===== src/rtl/ethernet_header_pkg.sv =====
//============================================================================
// Module   : ethernet_header_pkg
// Brief    : Ethernet header layout, frame size limits and assembler states.
// Revision : 1.0
//============================================================================
`default_nettype none

package ethernet_header_pkg;

   localparam int ETH_HEADER_BYTES = 14;
   localparam int ETH_MIN_PAYLOAD  = 46;
   localparam int ETH_MAX_PAYLOAD  = 1500;

   // Destination sits in the low bits so octet n of the wire is bits [8n+7:8n];
   // element 0 of every field is the first of its octets on the wire.
   typedef struct packed {
      logic [1:0][7:0] ether_type;
      logic [5:0][7:0] mac_source;
      logic [5:0][7:0] mac_destination;
   } ethernet_header;

   typedef enum logic [2:0] {
      IDLE    = 3'd0,
      HEADER  = 3'd1,
      PAYLOAD = 3'd2,
      PAD     = 3'd3,
      DROP    = 3'd4
   } eth_asm_state_t;

endpackage

`default_nettype wire


===== src/rtl/eth_frame_assembler.sv =====
//============================================================================
// Module   : eth_frame_assembler
// Brief    : Emits 14 header octets, then payload, then zero pad to minimum.
// Revision : 1.0
//============================================================================
`default_nettype none

module eth_frame_assembler
   import ethernet_header_pkg::*;
#(
   parameter int MIN_PAYLOAD_BYTES = ETH_MIN_PAYLOAD,
   parameter int MAX_PAYLOAD_BYTES = ETH_MAX_PAYLOAD
) (
   input  logic           clk,
   input  logic           reset,
   input  ethernet_header hdr_in,
   input  logic           hdr_valid,
   output logic           hdr_ready,
   input  logic [7:0]     s_axis_tdata,
   input  logic           s_axis_tvalid,
   input  logic           s_axis_tlast,
   output logic           s_axis_tready,
   output logic [7:0]     m_axis_tdata,
   output logic           m_axis_tvalid,
   output logic           m_axis_tlast,
   input  logic           m_axis_tready,
   output logic           oversize_err
);

   localparam logic [10:0] c_MIN_CNT      = 11'(MIN_PAYLOAD_BYTES);
   localparam logic [10:0] c_MAX_CNT      = 11'(MAX_PAYLOAD_BYTES);
   localparam logic [3:0]  c_LAST_HDR_IDX = 4'(ETH_HEADER_BYTES - 1);

   eth_asm_state_t                r_state;
   eth_asm_state_t                w_state_nxt;
   logic [8*ETH_HEADER_BYTES-1:0] r_hdr;
   logic [3:0]                    r_idx;
   logic [3:0]                    w_idx_nxt;
   logic [10:0]                   r_pay_cnt;
   logic [10:0]                   w_pay_cnt_nxt;
   logic [10:0]                   w_pay_cnt_inc;
   logic                          r_oversize;
   logic                          w_oversize_nxt;
   logic                          w_load_hdr;
   logic                          w_pay_hs;
   logic                          w_at_max;

   assign w_pay_cnt_inc = r_pay_cnt + 11'd1;
   assign w_pay_hs      = s_axis_tvalid & m_axis_tready;
   assign w_at_max      = (w_pay_cnt_inc == c_MAX_CNT);
   assign oversize_err  = r_oversize;

   always_ff @(posedge clk) begin
      if (reset) begin
         r_state    <= IDLE;
         r_hdr      <= '0;
         r_idx      <= '0;
         r_pay_cnt  <= '0;
         r_oversize <= 1'b0;
      end else begin
         r_state    <= w_state_nxt;
         r_idx      <= w_idx_nxt;
         r_pay_cnt  <= w_pay_cnt_nxt;
         r_oversize <= w_oversize_nxt;
         if (w_load_hdr) begin
            r_hdr <= hdr_in;
         end
      end
   end

   always_comb begin
      w_state_nxt    = r_state;
      w_idx_nxt      = r_idx;
      w_pay_cnt_nxt  = r_pay_cnt;
      w_oversize_nxt = 1'b0;
      w_load_hdr     = 1'b0;
      hdr_ready      = 1'b0;
      s_axis_tready  = 1'b0;
      m_axis_tvalid  = 1'b0;
      m_axis_tdata   = 8'h00;
      m_axis_tlast   = 1'b0;

      case (r_state)
         IDLE: begin
            // Gated so every output stays low for the whole reset assertion.
            hdr_ready = ~reset;
            if (hdr_valid) begin
               w_load_hdr    = 1'b1;
               w_idx_nxt     = '0;
               w_pay_cnt_nxt = '0;
               w_state_nxt   = HEADER;
            end
         end

         HEADER: begin
            m_axis_tvalid = 1'b1;
            m_axis_tdata  = r_hdr[{r_idx, 3'b000} +: 8];
            if (m_axis_tready) begin
               w_idx_nxt = r_idx + 4'd1;
               if (r_idx == c_LAST_HDR_IDX) begin
                  w_state_nxt = PAYLOAD;
               end
            end
         end

         PAYLOAD: begin
            m_axis_tvalid = s_axis_tvalid;
            m_axis_tdata  = s_axis_tdata;
            s_axis_tready = m_axis_tready;
            m_axis_tlast  = (s_axis_tlast && (w_pay_cnt_inc >= c_MIN_CNT)) || w_at_max;
            if (w_pay_hs) begin
               w_pay_cnt_nxt = w_pay_cnt_inc;
               if (s_axis_tlast) begin
                  w_state_nxt = (w_pay_cnt_inc >= c_MIN_CNT) ? IDLE : PAD;
               end else if (w_at_max) begin
                  w_oversize_nxt = 1'b1;
                  w_state_nxt    = DROP;
               end
            end
         end

         PAD: begin
            m_axis_tvalid = 1'b1;
            m_axis_tlast  = (w_pay_cnt_inc == c_MIN_CNT);
            if (m_axis_tready) begin
               w_pay_cnt_nxt = w_pay_cnt_inc;
               if (w_pay_cnt_inc == c_MIN_CNT) begin
                  w_state_nxt = IDLE;
               end
            end
         end

         DROP: begin
            s_axis_tready = 1'b1;
            if (s_axis_tvalid && s_axis_tlast) begin
               w_state_nxt = IDLE;
            end
         end

         default: begin
            w_state_nxt = IDLE;
         end
      endcase
   end

endmodule

`default_nettype wire


===== config.mk =====
export PLATFORM = asap7
export DESIGN_NAME = eth_frame_assembler
export DESIGN_NICKNAME = d
export VERILOG_FILES = /design/src/rtl/ethernet_header_pkg.sv /design/src/rtl/eth_frame_assembler.sv
export SDC_FILE = /design/constraint.sdc
export NUM_CORES = 1
export LEC_CHECK = 0
export BUFFER_PORTS_ARGS = -buffer_cell BUFx2_ASAP7_75t_R
export CORE_ASPECT_RATIO = 0.5
export CORE_MARGIN = 1
export CORE_UTILIZATION = 52
export CORNER = TC
export CTS_CLUSTER_SIZE = 16
export DETAILED_ROUTE_END_ITERATION = 6
export GPL_ROUTABILITY_DRIVEN = 1
export PLACE_DENSITY = 0.72
export SLEW_MARGIN = 20
export SYNTH_ARGS = -nofsm -noshare
export SYNTH_HDL_FRONTEND = slang
export SYNTH_SLANG_ARGS = --single-unit

===== constraint.sdc =====
# times in ps, capacitances in fF
create_clock -name clk -period 860 [get_ports clk]
set_input_delay 86 -clock clk [delete_from_list [all_inputs] [get_ports clk]]
set_output_delay 86 -clock clk [all_outputs]
set_load 2 [all_outputs]

Word level (Yosys, flattened, before mapping):

Index checks and enable logic that the tools add are counted.
W data, S select, Z words.

* flip-flop bits (word level): 131
* word-level logic and storage cells: 65

* magnitude comparators: 1
* reductions and logical operators: 11
* shifts and indexed selects: 1
* $add $sub $neg: 2
* equality and inequality tests: 15
* muxes and demuxes: 26
* bitwise operators: 4

Operators with widths (count)
* $shiftx A112 B8 Y8: 1
* $mux W11: 3
* $pmux W11 S3: 1
* $mux W3: 9
* $pmux W8 S2: 1
* $pmux W3 S5: 1
* $ne A2 B2 Y1 const B: 7
* $add A11 B1 Y11 const B: 1
* $eq A11 B11 Y1 const B: 1
* $eq A11 B6 Y1 const B: 1
* $ge A11 B6 Y1 const B: 1
* $mux W4: 2
* $pmux W4 S2: 1
* $reduce_and A8 Y1: 1
* $eq A3 B2 Y1 const B: 2
* $pmux W1 S2: 3
* $add A4 B1 Y4 const B: 1
* $eq A4 B4 Y1 const B: 1
* $mux W1: 4
* $reduce_and A4 Y1: 1
* $reduce_or A4 Y1: 1
* $eq A3 B1 Y1 const B: 1
* $eq A3 B3 Y1 const B: 1
* $logic_not A3 Y1: 1
* 10 further kinds: 13

Logic depth before layout (Yosys ltp):

Gate-level depths: netlist of the first run.

* depth after elaboration: 6
* mapped depth: 8
* depth with buffers taken out: 6

Least setup slack after synthesis of the first run:

Ideal clock, no wire load.

* path type: register to output
* start point: register r_idx[0]
* end point: output m_axis_tdata[0]
* slack: 500.1 ps
* buffers on the path: 3
* cell stages (with the launch flop): 9
* arrival: 273.9 ps
* cells stage by stage: DFFHQNx1 BUFx2 BUFx2 BUFx2 NAND2x1 OA211x2 AO21x1 AO21x1 AO32x1

* longest elaborated chain between the ends: 2

Ends and longest elaborated chain
* start, declared: line eth_frame_assembler.sv:37 `logic [3:0] r_idx;`
* start signal, assigned: line eth_frame_assembler.sv:62 `r_idx <= w_idx_nxt;`
* $shiftx A112 B8 Y8: line eth_frame_assembler.sv:97 `m_axis_tdata = r_hdr[{r_idx, 3'b000} +: 8];`
* $pmux W8 S2: line eth_frame_assembler.sv:83 `case (r_state)`
* end, declared: line eth_frame_assembler.sv:23 `output logic [7:0] m_axis_tdata,`

No other way between the ends.

Final worst setup path of the first run:

* start point: register r_idx[1]
* end point: output m_axis_tdata[0]

The elaborated chain is that of the path after synthesis.

==> summary.txt, run 1 <==
Critical path
  – CP max stage cell: DFFHQNx2
  – CP Launch Type: flip-flop
  – Cell breakdown of the critical path: INVx1 -> OA211x2 -> OR3x1 -> AND3x1 -> AO21x1 -> AO32x1 -> BUFx2
  – Critical setup path kind: flip-flop to primary output
  – WP data required: 774 ps
  – CP max FO: 53
  – Cell family contributing the most delay on the critical path: flip-flops
  – Critical path capture point type: primary output
  – Worst path max stage delay: around 150 ps
  – CP arrival: ~530 ps
  – Buffers & Inverters on Critical Path: 2

CTS
  – Num CTS Buffers: 17
  – H-tree depth: 4
  – Clock transition at path regs: 17 ps
  – Root Driver: BUFx4
  – Worst skew pair latency: ~83 ps
  – CTS tree: built
  – CTS resizes: 0
  – Sink Count: roughly 130
  – Hold_buf cts: 0
  – Postcts setup bufs: 0
  – Clk buf depth: 2

Yosys
  – Post-synthesis adder-cell area fraction: 0%
  – Cells after Synth: approximately 800
  – Synth Flop Type: DFFHQNx1
  – Async set-or-reset flop fraction in the synthesized netlist: 0%
  – Seq/Total Area, Yosys: about two fifths
  – Yosys top cell by area: DFFHQNx1
  – Xor-xnor portion of the synthesized cell area: less than 1%
  – Area share of and/or/nand/nor cells after synthesis: about a quarter
  – Top cells by area, synth: DFFHQNx1, OA211x2, NAND2x1, OR2x2, BUFx2
  – Yosys top cell area share: about two fifths
  – Largest family of logic cells by synthesized area: compound AO/OA/AOI/OAI gates
  – Distinct cells, synth: 31
  – Post-synthesis compound-gate area fraction: ~28%
  – Ys Warns: 1
  – Mapped Avg Cell Area: ~0.12 sq um
  – Synth Net Count: 927
  – Syn Std Cell Area: 99.4 sq um
  – Seq cells post-synth: approximately 130

Place
  – Port bufs: between 100 and 150
  – GP Congestion: between 0.5 and 0.6
  – DP Wirelength: about 1.5 mm

Cells and area
  – Commonest non-fill, non-tap cell in the layout: OA211x2
  – Layout Utilization: 60.9%
  – # diodes: 0
  – Area growth, synth to finish: 13.0%
  – Filler cells: 1009
  – Nets: 1016
  – Commonest non-fill, non-tap cells in the layout: OA211x2, BUFx2, DFFHQNx1
  – Share of cells above drive strength 1: 47.2%

Floorplanning
  – Die Y: about 12 um
  – Initial Util: between 50% and 60%
  – Chip width: 21.5 um
  – IO Pins: about 140
  – Row cnt: 35
  – Die footprint: between 200 and 300 sq um
  – Core box area: 184 sq um

STA
  – Unrepaired setup endpoints after global routing: no
  – Pins over their slew limit: 140
  – Fmax: 1620 MHz
  – Max-slew headroom: -83.9%
  – Post-route clock period utilization: 71.8%
  – Setup-failing EPs final: 0
  – Layout Skew: approximately 5.7 ps
  – Final Hold Vio Count: 0
  – Final min period: about 620 ps
  – Worst Tran Pin Value: between 500 and 600 ps
  – Setup TNS: 0 ps

Pwr
  – PnR Total Power: 0.760 mW
  – Maximum vdd drop: 1.95 mV
  – Leak: approximately 100 nW
  – Pwr dens: around 6800 nW/um^2

Routing
  – Top Metal Used: M5
  – Total iterations of the first detailed-routing run: 4
  – Via density: between 7 and 8
  – Post-route ant nets: 0
  – Routed wl M3: about 920 um
  – Initial drt markers: roughly 300
  – Via count: between 7000 and 8000
  – WL/cell: 2.20 um
  – Final WL: about 2.1 mm
  – Wire length on M2: about 900 um
  – M4 WL: 223 um
  – # DRC: 0

Global route
  – GRT Overall Usage: 10.3%
  – Global-route wire length before repair: between 3 and 4 mm
  – Gr ovfl total: 0
  – Largest net degree at the start of global routing: between 150 and 200
  – Number of global-route vias before repair: between 6000 and 7000

Status
  – Failing checks: slew limit
  – Status: complete, but fails checks

Job
  – Max Cap Viol: 0

Worst hold path
  – Hold WC Path Type: primary input to flip-flop
cell type report:
type                    instances  area (sq um)  area share (%)
multi-input cells             512          51.6            46.0
flip-flops and latches        131          38.2            34.1
repair buffers                143          11.1            9.87
clock buffers                  24          4.83            4.30
inverters                      85          3.73            3.33
well taps                      70          2.04            1.82
clock inverters                 8         0.729           0.650
routing by layer:
layer	up-vias	global-route usage [%]
M7	-	0
M6	0	0
M5	0	3.39
M4	113	3.51
M3	481	18.1
M2	4034	25.8
M1	2966	-
where the power goes:
| group | switching (mW) | leakage (nW) | internal (mW) |
|---|---|---|---|
| Combinational | 0.120 | 64.1 | 0.143 |
| Sequential | 0.0361 | 29.7 | 0.262 |
| Clock | 0.0785 | 8.05 | 0.120 |
flip-flops by register name (all words and copies together) (netlist names):
| name | cells |
|---|---|
| r_state | 3 |
| r_hdr | 112 |
| oversize_err | 1 |
| r_pay_cnt | 11 |
| r_idx | 4 |
cells in the mapped netlist (all sizes together) (2+ instances only):
cell	count
AND2	8
AND3	12
AND4	5
AND5	2
AO21	43
AO32	9
AOI21	11
AOI211	4
BUF	73
DFFHQN	131
INV	85
NAND2	117
NOR2	17
OA21	13
OA211	165
OAI21	2
OR2	57
OR3	28
OR4	10
OR5	4
final timing paths:
kind | end | slack [ps] | depth (start not counted) | startpoint
setup / recovery | m_axis_tdata[0] | 243 | 7 | r_idx[1]$_SDFFE_PP0P_
hold reg to reg | r_pay_cnt[9]$_SDFFE_PP0P_ | 74 | 2 | r_pay_cnt[9]$_SDFFE_PP0P_
hold / removal | r_hdr[55]$_SDFFE_PP0P_ | 33 | 2 | hdr_in[55]
setup reg to reg | r_hdr[88]$_SDFFE_PP0P_ | 315 | 5 | r_state[0]$_SDFFE_PP0P_
per-stage QoR:
step,std cells,worst slack [ps],area [sq um],hold WS [ps]
after floorplan,801,500,99.4,70.7
after global placement,939,346,106,72.9
after detailed placement,939,339,106,74.3
after CTS,971,248,112,29.6
after global routing,973,225,112,28.7
final,973,243,112,33.5
worst register-to-register path, delay by kind of cell (launching register included):
family	cells	stage delay (ps)
DFF	1	116
AOI/OAI and AO/OA	1	41
buffers and inverters	1	33
and+or+nand+nor	3	346
logic make-up after synthesis:
kind of cell    count (synthesis)
compound gates                251
xor+xnor                        1
buf+inv                       158
flops                         131
simple gates                  260
Note: power is estimated with default switching activity, not from simulation.
==> run 2: changes to the inputs <==
--- a/config.mk
+++ b/config.mk
@@ -5,6 +5,7 @@
 export SDC_FILE = /design/constraint.sdc
 export NUM_CORES = 1
 export LEC_CHECK = 0
+export ABC_AREA = 1
 export BUFFER_PORTS_ARGS = -buffer_cell BUFx2_ASAP7_75t_R
 export CORE_ASPECT_RATIO = 0.5
 export CORE_MARGIN = 1
==> constraint.sdc (replaced) <==
# times in ps, capacitances in fF
create_clock -name clk -period 585 [get_ports clk]
set_input_delay 58.5 -clock clk [delete_from_list [all_inputs] [get_ports clk]]
set_output_delay 58.5 -clock clk [all_outputs]
set_load 2 [all_outputs]
==> run 2 against run 1 <==
- the flow now finishes without violations
- critical path depth increased by 2
- non-clock buffer count increased by 15
- clock skew decreased by 0.74 ps
- highest routed layer unchanged
- largest power group is now combinational cells
- setup slack got worse by 160 ps
- design area increased by 1.8%
- die area decreased by 0.82%
- critical endpoint is now m_axis_tdata[5]
- cell count decreased by 0.82%
- global-route usage increased by 0.48 points
==> summary.txt, run 2 <==
Status
  – Status: finished, final reports clean (was complete, but fails checks)

Cells and area
  – Top reg by flops: r_hdr (unchanged)
  – Commonest non-fill, non-tap cells in the layout: BUFx2, DFFHQNx1, OA21x2 (was OA211x2, BUFx2, DFFHQNx1)
  – Filler cells: 989 (was 1009)
  – Commonest non-fill, non-tap cell in the layout: BUFx2 (was OA211x2)
  – Share of cells above drive strength 1: 45.8% (was 47.2%)
  – # diodes: 0 (unchanged)
  – Nets: 1010 (was 1016)
  – Layout Utilization: 62.4% (was 60.9%)
  – Largest registers: r_hdr x112, r_pay_cnt x11, r_idx x4 (unchanged)
  – Largest register FFs: 112 (unchanged)
  – Area growth, synth to finish: 16.1% (was 13.0%)

CTS
  – Postcts setup bufs: 0 (unchanged)
  – CTS resizes: 0 (unchanged)
  – CTS tree: built (unchanged)
  – Clk buf depth: 2 (unchanged)
  – Sink Count: 131 (unchanged)
  – Num CTS Buffers: 17 (unchanged)
  – Worst skew pair latency: 84 ps (was 83 ps)
  – Root Driver: BUFx4 (unchanged)
  – Clock transition at path regs: 18 ps (was 17 ps)
  – H-tree depth: 4 (unchanged)
  – Hold_buf cts: 1 (was 0)

Yosys
  – Synth Flop Type: DFFHQNx1 (unchanged)
  – Count leader, synth: DFFHQNx1 (was OA211x2)
  – Seq/Total Area, Yosys: 38.8% (was 38.4%)
  – Yosys top cell area share: 38.8% (was 38.4%)
  – Mapped Avg Cell Area: 0.129 sq um (was 0.124 sq um)
  – Top cells by area, synth: DFFHQNx1, OA21x2, OA211x2, AO21x1, NAND2x1 (was DFFHQNx1, OA211x2, NAND2x1, OR2x2, BUFx2)
  – Seq cells post-synth: 131 (unchanged)
  – Distinct cells, synth: 32 (was 31)
  – Syn Std Cell Area: 98.4 sq um (was 99.4 sq um)
  – Ys Warns: 1 (unchanged)
  – Yosys top cell by area: DFFHQNx1 (unchanged)
  – Async set-or-reset flop fraction in the synthesized netlist: 0% (unchanged)
  – Synth Net Count: 890 (was 927)
  – Post-synth top cells: DFFHQNx1, OA21x2, AO21x1, NAND2x1, OA211x2 (was OA211x2, DFFHQNx1, NAND2x1)
  – Cells after Synth: 764 (was 801)

Place
  – Port bufs: 138 (unchanged)
  – DP Wirelength: 1.61 mm (was 1.48 mm)
  – DP Worst Slack: 171 ps (was 339 ps)
  – GP Congestion: 0.580 (was 0.558)

STA
  – Pins over their slew limit: 0 (was 140)
  – Setup-failing EPs final: 0 (unchanged)
  – Setup TNS: 0 ps (unchanged)
  – Final Hold Vio Count: 0 (unchanged)
  – Layout Skew: 4.94 ps (was 5.68 ps)
  – Unrepaired setup endpoints after global routing: no (unchanged)
  – Max-slew headroom: 38.1% (was -83.9%)
  – Post-route clock period utilization: between 80% and 90%
  – Final min period: about 500 ps
  – Worst Tran Pin Value: 198 ps (was 588 ps)
  – Fmax: around 2000 MHz
  – Final setup margin: 81.1 ps (was 243 ps)

Floorplanning
  – Die Y: 11.7 um (was 11.8 um)
  – Initial Util: 53.7% (was 53.9%)
  – Die footprint: 252 sq um (was 254 sq um)
  – IO Pins: 139 (unchanged)
  – Chip width: 21.5 um (about the same)
  – Row cnt: 35 (unchanged)
  – Core box area: 183 sq um (was 184 sq um)

Global route
  – Largest net degree at the start of global routing: 84 (was 169)
  – Global-route wire length before repair: 3.42 mm (was 3.35 mm)
  – Gr ovfl total: 0 (unchanged)
  – Number of global-route vias before repair: 6905 (was 6864)
  – GRT Overall Usage: 10.8% (was 10.3%)

Pwr
  – Maximum vdd drop: 3.65 mV (was 1.95 mV)
  – Pwr dens: 10800 nW/um^2 (was 6770 nW/um^2)
  – Leak: 102 nW (about the same)

Critical path
  – Buffers & Inverters on Critical Path: 3 (was 2)
  – CP Launch Type: flip-flop (unchanged)
  – Most used cell, CP: OA21x2
  – CP arrival: 445 ps (was 531 ps)
  – WP data required: 527 ps (was 774 ps)
  – CP max stage cell: NOR2x1 (was DFFHQNx2)
  – CP max FO: 22 (was 53)
  – Cell breakdown of the critical path: BUFx3 -> INVx2 -> NOR2x1 -> AO22x1 -> OA21x2 -> OA21x2 -> OA21x2 -> AO21x1 -> BUFx2 (was INVx1 -> OA211x2 -> OR3x1 -> AND3x1 -> AO21x1 -> AO32x1 -> BUFx2)
  – Critical path capture point type: primary output (unchanged)
  – Worst path max stage delay: 72 ps (was 146 ps)
  – Cell family contributing the most delay on the critical path: compound AO/OA/AOI/OAI gates (was flip-flops)
  – Critical setup path kind: flip-flop to primary output (unchanged)

Routing
  – Wire length on M2: 910 um (was 900 um)
  – WL/cell: 2.26 um (was 2.20 um)
  – # DRC: 0 (unchanged)
  – Routed wl M3: 977 um (was 921 um)
  – Total iterations of the first detailed-routing run: 4 (unchanged)
  – Post-route ant nets: 0 (unchanged)
  – Initial drt markers: 159 (was 299)
  – Final WL: 2.18 mm (was 2.14 mm)
  – Via count: 7360 (was 7594)
  – Via density: 7.63 (was 7.80)
  – M4 WL: 191 um (was 223 um)

Worst hold path
  – Hold WC Path Type: primary input to flip-flop (unchanged)

Job
  – Max Cap Viol: 0 (unchanged)
## run 2: changes by cell type after synthesis, moves of 10 or more
cell,previous run,this run
OR3x1,28,4
OAI21x1,2,14
OA21x2,13,105
OR4x1,10,0
OR2x2,57,0
AO21x1,43,81
NAND2x1,117,81
BUFx2,67,55
INVx1,85,74
AOI21x1,11,24
OA211x2,165,76
NOR2x1,17,30
## run 2: metrics by stage
stage | area, sq um | cells | power (mW) | hold WS, ps
final | 114 | 965 | 1.24 | 5.42
after global routing | 114 | 965 | 1.28 | 0.0595
after CTS | 114 | 955 | 1.24 | 0.208
after detailed placement | 107 | 924 | 0.913 | 67.2
after global placement | 107 | 924 | 0.911 | 67.6
after floorplan | 98.4 | 764 | 0.850 | 53.2
## run 2: final cells by class
cell class	instances	area, sq um	share of cell area [%]
multi-input cells	498	52.5	45.9
flip-flops and latches	131	38.2	33.4
repair buffers	158	11.8	10.3
clock buffers	25	5.76	5.04
inverters	78	3.51	3.07
well taps	70	2.04	1.79
clock inverters	5	0.525	0.459
## run 2: kinds of logic after synthesis
kind of cell | synth area share (%)
flip-flops | 38.8
buffers and inverters | 7.88
XOR/XNOR | 0.992
AND/OR/NAND/NOR | 16.3
AO/OA/AOI/OAI | 36.0
## run 2: power by group
group | total (mW) | leakage (nW) | internal (mW) | switching, mW
Clock | 0.329 | 9.45 | 0.213 | 0.116
Combinational | 0.478 | 63.5 | 0.221 | 0.256
Sequential | 0.432 | 29.5 | 0.388 | 0.0442
Total | 1.24 | 102 | 0.823 | 0.416
## run 2: layer usage
layer | vias to the layer above | global-route usage, % | share of wire, %
M2 | 3951 | 25.9 | 42
M3 | 409 | 19.6 | 45
M5 | 0 | 3.86 | 4.7
M4 | 120 | 3.59 | 8.8
M1 | 2880 | - | -
M6 | 0 | 0 | 0
M7 | - | 0 | 0
## run 2: final timing paths
path | end | cells past startpoint | slack [ps] | startpoint
setup / recovery | m_axis_tdata[5] | 9 | 81 | r_idx[0]$_SDFFE_PP0P_
hold / removal | r_hdr[40]$_SDFFE_PP0P_ | 2 | 5 | hdr_in[40]
setup reg to reg | r_hdr[64]$_SDFFE_PP0P_ | 5 | 200 | r_state[2]$_SDFFE_PP0P_
hold reg to reg | r_hdr[90]$_SDFFE_PP0P_ | 2 | 67 | r_hdr[90]$_SDFFE_PP0P_
==> run 3: changes to the inputs <==
--- a/config.mk
+++ b/config.mk
@@ -5,7 +5,6 @@
 export SDC_FILE = /design/constraint.sdc
 export NUM_CORES = 1
 export LEC_CHECK = 0
-export ABC_AREA = 1
 export BUFFER_PORTS_ARGS = -buffer_cell BUFx2_ASAP7_75t_R
 export CORE_ASPECT_RATIO = 0.5
 export CORE_MARGIN = 1
==> run 3 against run 2 <==
- worst hold slack improved by 0.32 ps
- setup slack got worse by 11 ps
- global-route usage fell by 0.33 points
- total power fell by 8.9%
- sequential share of layout area rose by 0.53 points
- design area fell by 1.4%
- critical path type unchanged
- sequential power barely moved
- utilization fell by 1.2 points
- cell count rose by 1.0%
- largest power group is now registers
==> summary.txt, run 3 (synthesis results as in run 1) <==
STA
  – Post-route clock period utilization: 88.1% (was 86.1%)
  – Final min period: 515 ps (was 504 ps)
  – Worst Tran Pin Value: 256 ps (was 198 ps)
  – Final Hold Vio Count: 0 (unchanged)
  – Setup-failing EPs final: 0 (unchanged)
  – Fmax: 1940 MHz (was 1980 MHz)
  – Pins over their slew limit: 0 (unchanged)
  – Setup TNS: 0 ps (unchanged)
  – Layout Skew: 5.09 ps (was 4.94 ps)
  – Max-slew headroom: 20.0% (was 38.1%)
  – Worst Hold Slack: 5.73 ps (was 5.42 ps)
  – Unrepaired setup endpoints after global routing: no (unchanged)

Cells and area
  – Filler cells: 1000 (was 989)
  – Share of cells above drive strength 1: 47.3% (was 45.8%)
  – Nets: 1018 (was 1010)
  – Register Area: 38.2 sq um (about the same)
  – Largest register FFs: 112 (unchanged)
  – Largest registers: r_hdr x112, r_pay_cnt x11, r_idx x4 (unchanged)
  – # diodes: 0 (unchanged)
  – Commonest non-fill, non-tap cells in the layout: OA211x2, BUFx2, DFFHQNx1 (was BUFx2, DFFHQNx1, OA21x2)
  – Commonest non-fill, non-tap cell in the layout: OA211x2 (was BUFx2)
  – Multi-input logic area: 51.6 sq um (was 52.5 sq um)
  – Area growth, synth to finish: 13.4% (was 16.1%)
  – Top reg by flops: r_hdr (unchanged)

Pwr
  – Leak: 103 nW (was 102 nW)
  – Maximum vdd drop: 3.27 mV (was 3.65 mV)
  – Pwr dens: 10000 nW/um^2 (was 10800 nW/um^2)

Place
  – DP Wirelength: 1.52 mm (was 1.61 mm)
  – GP Congestion: 0.544 (was 0.580)
  – Port bufs: 138 (unchanged)

Routing
  – # DRC: 0 (unchanged)
  – WL/cell: 2.25 um (was 2.26 um)
  – Wire length on M2: 904 um (was 910 um)
  – Initial drt markers: 297 (was 159)
  – Routed wl M3: 966 um (was 977 um)
  – Via density: 7.78 (was 7.63)
  – Via count: 7587 (was 7360)
  – M4 WL: 218 um (was 191 um)
  – Total iterations of the first detailed-routing run: 4 (unchanged)
  – Final WL: 2.19 mm (was 2.18 mm)
  – Post-route ant nets: 0 (unchanged)

CTS
  – Num CTS Buffers: 17 (unchanged)
  – Clock transition at path regs: 16 ps (was 18 ps)
  – CTS resizes: 0 (unchanged)
  – Hold_buf cts: 0 (was 1)
  – Postcts setup bufs: 0 (unchanged)
  – CTS tree: built (unchanged)
  – Sink Count: 131 (unchanged)
  – H-tree depth: 4 (unchanged)
  – Clk buf depth: 2 (unchanged)
  – Root Driver: BUFx4 (unchanged)
  – Worst skew pair latency: 82 ps (was 84 ps)

Floorplanning
  – IO Pins: 139 (unchanged)
  – Core box area: 184 sq um (was 183 sq um)
  – Row cnt: 35 (unchanged)
  – Chip width: 21.5 um (about the same)
  – Die Y: 11.8 um (was 11.7 um)
  – Die footprint: 254 sq um (was 252 sq um)
  – Initial Util: 53.9% (was 53.7%)

Global route
  – GRT Overall Usage: 10.5% (was 10.8%)
  – Number of global-route vias before repair: 6983 (was 6905)
  – Largest net degree at the start of global routing: 89 (was 84)
  – Global-route wire length before repair: 3.40 mm (was 3.42 mm)
  – Gr ovfl total: 0 (unchanged)

Critical path
  – Critical path capture point type: primary output (unchanged)
  – Buffers & Inverters on Critical Path: 2 (was 3)
  – CP max FO: 74 (was 22)
  – CP Launch Type: flip-flop (unchanged)
  – WP data required: 527 ps (about the same)
  – Cell breakdown of the critical path: BUFx6f -> OA211x2 -> OR3x1 -> AND3x1 -> AO21x1 -> AO32x1 -> BUFx2 (was BUFx3 -> INVx2 -> NOR2x1 -> AO22x1 -> OA21x2 -> OA21x2 -> OA21x2 -> AO21x1 -> BUFx2)
  – Worst path max stage delay: 103 ps (was 72 ps)
  – Critical setup path kind: flip-flop to primary output (unchanged)
  – CP max stage cell: DFFHQNx3 (was NOR2x1)
  – Cell family contributing the most delay on the critical path: compound AO/OA/AOI/OAI gates (unchanged)
  – CP arrival: 457 ps (was 445 ps)

Job
  – Max Cap Viol: 0 (unchanged)

Status
  – Status: finished, final reports clean (unchanged)

Worst hold path
  – Hold WC Path Type: primary input to flip-flop (unchanged)
## run 3: cell count changes in the layout (fill, tap and decap cells not counted), moves of 12 or more
cell / delta
AO21x1: -38
AOI21x1: -13
NAND2x1: +36
NOR2x1: -13
OA211x2: +89
OA21x2: -92
OAI21x1: -12
OR2x2: +57
OR3x1: +24
## run 3: path summary, 6_finish.rpt
kind	startpoint	end	slack, ps	depth (start not counted)
setup / recovery	r_idx[0]$_SDFFE_PP0P_	m_axis_tdata[2]	70	7
hold / removal	hdr_in[21]	r_hdr[21]$_SDFFE_PP0P_	6	2
setup reg to reg	r_state[0]$_SDFFE_PP0P_	r_hdr[40]$_SDFFE_PP0P_	183	5
hold reg to reg	r_hdr[47]$_SDFFE_PP0P_	r_hdr[47]$_SDFFE_PP0P_	75	2
## run 3: cell type report
cell class	instances	area share [%]
clock buffers	26	5.01
inverters	85	3.31
well taps	70	1.81
repair buffers	145	9.63
multi-input cells	512	45.8
clock inverters	6	0.479
flip-flops and latches	131	34.0
## run 3: metrics by stage
stage	std cells	worst slack [ps]	total power, mW	area [sq um]	util, %
after floorplan	801	253	0.765	99.4	-
after global placement	943	173	0.809	106	57.8
after detailed placement	943	172	0.811	106	57.8
after CTS	975	83.3	1.13	113	61.1
after global routing	975	57.9	1.16	113	61.1
final	975	69.8	1.13	113	61.1
## run 3: metal layers
layer	track usage (%)	part of all wire [%]	vias to the layer above
M7	0	0	-
M6	0	0	0
M5	3.30	4.5	0
M4	3.38	10	117
M3	19.0	44	495
M2	25.7	41	4005
M1	-	-	2970
## run 3: power breakdown
part	internal [mW]	switching (mW)
Sequential	0.385	0.0499
Clock	0.206	0.114
Combinational	0.194	0.179
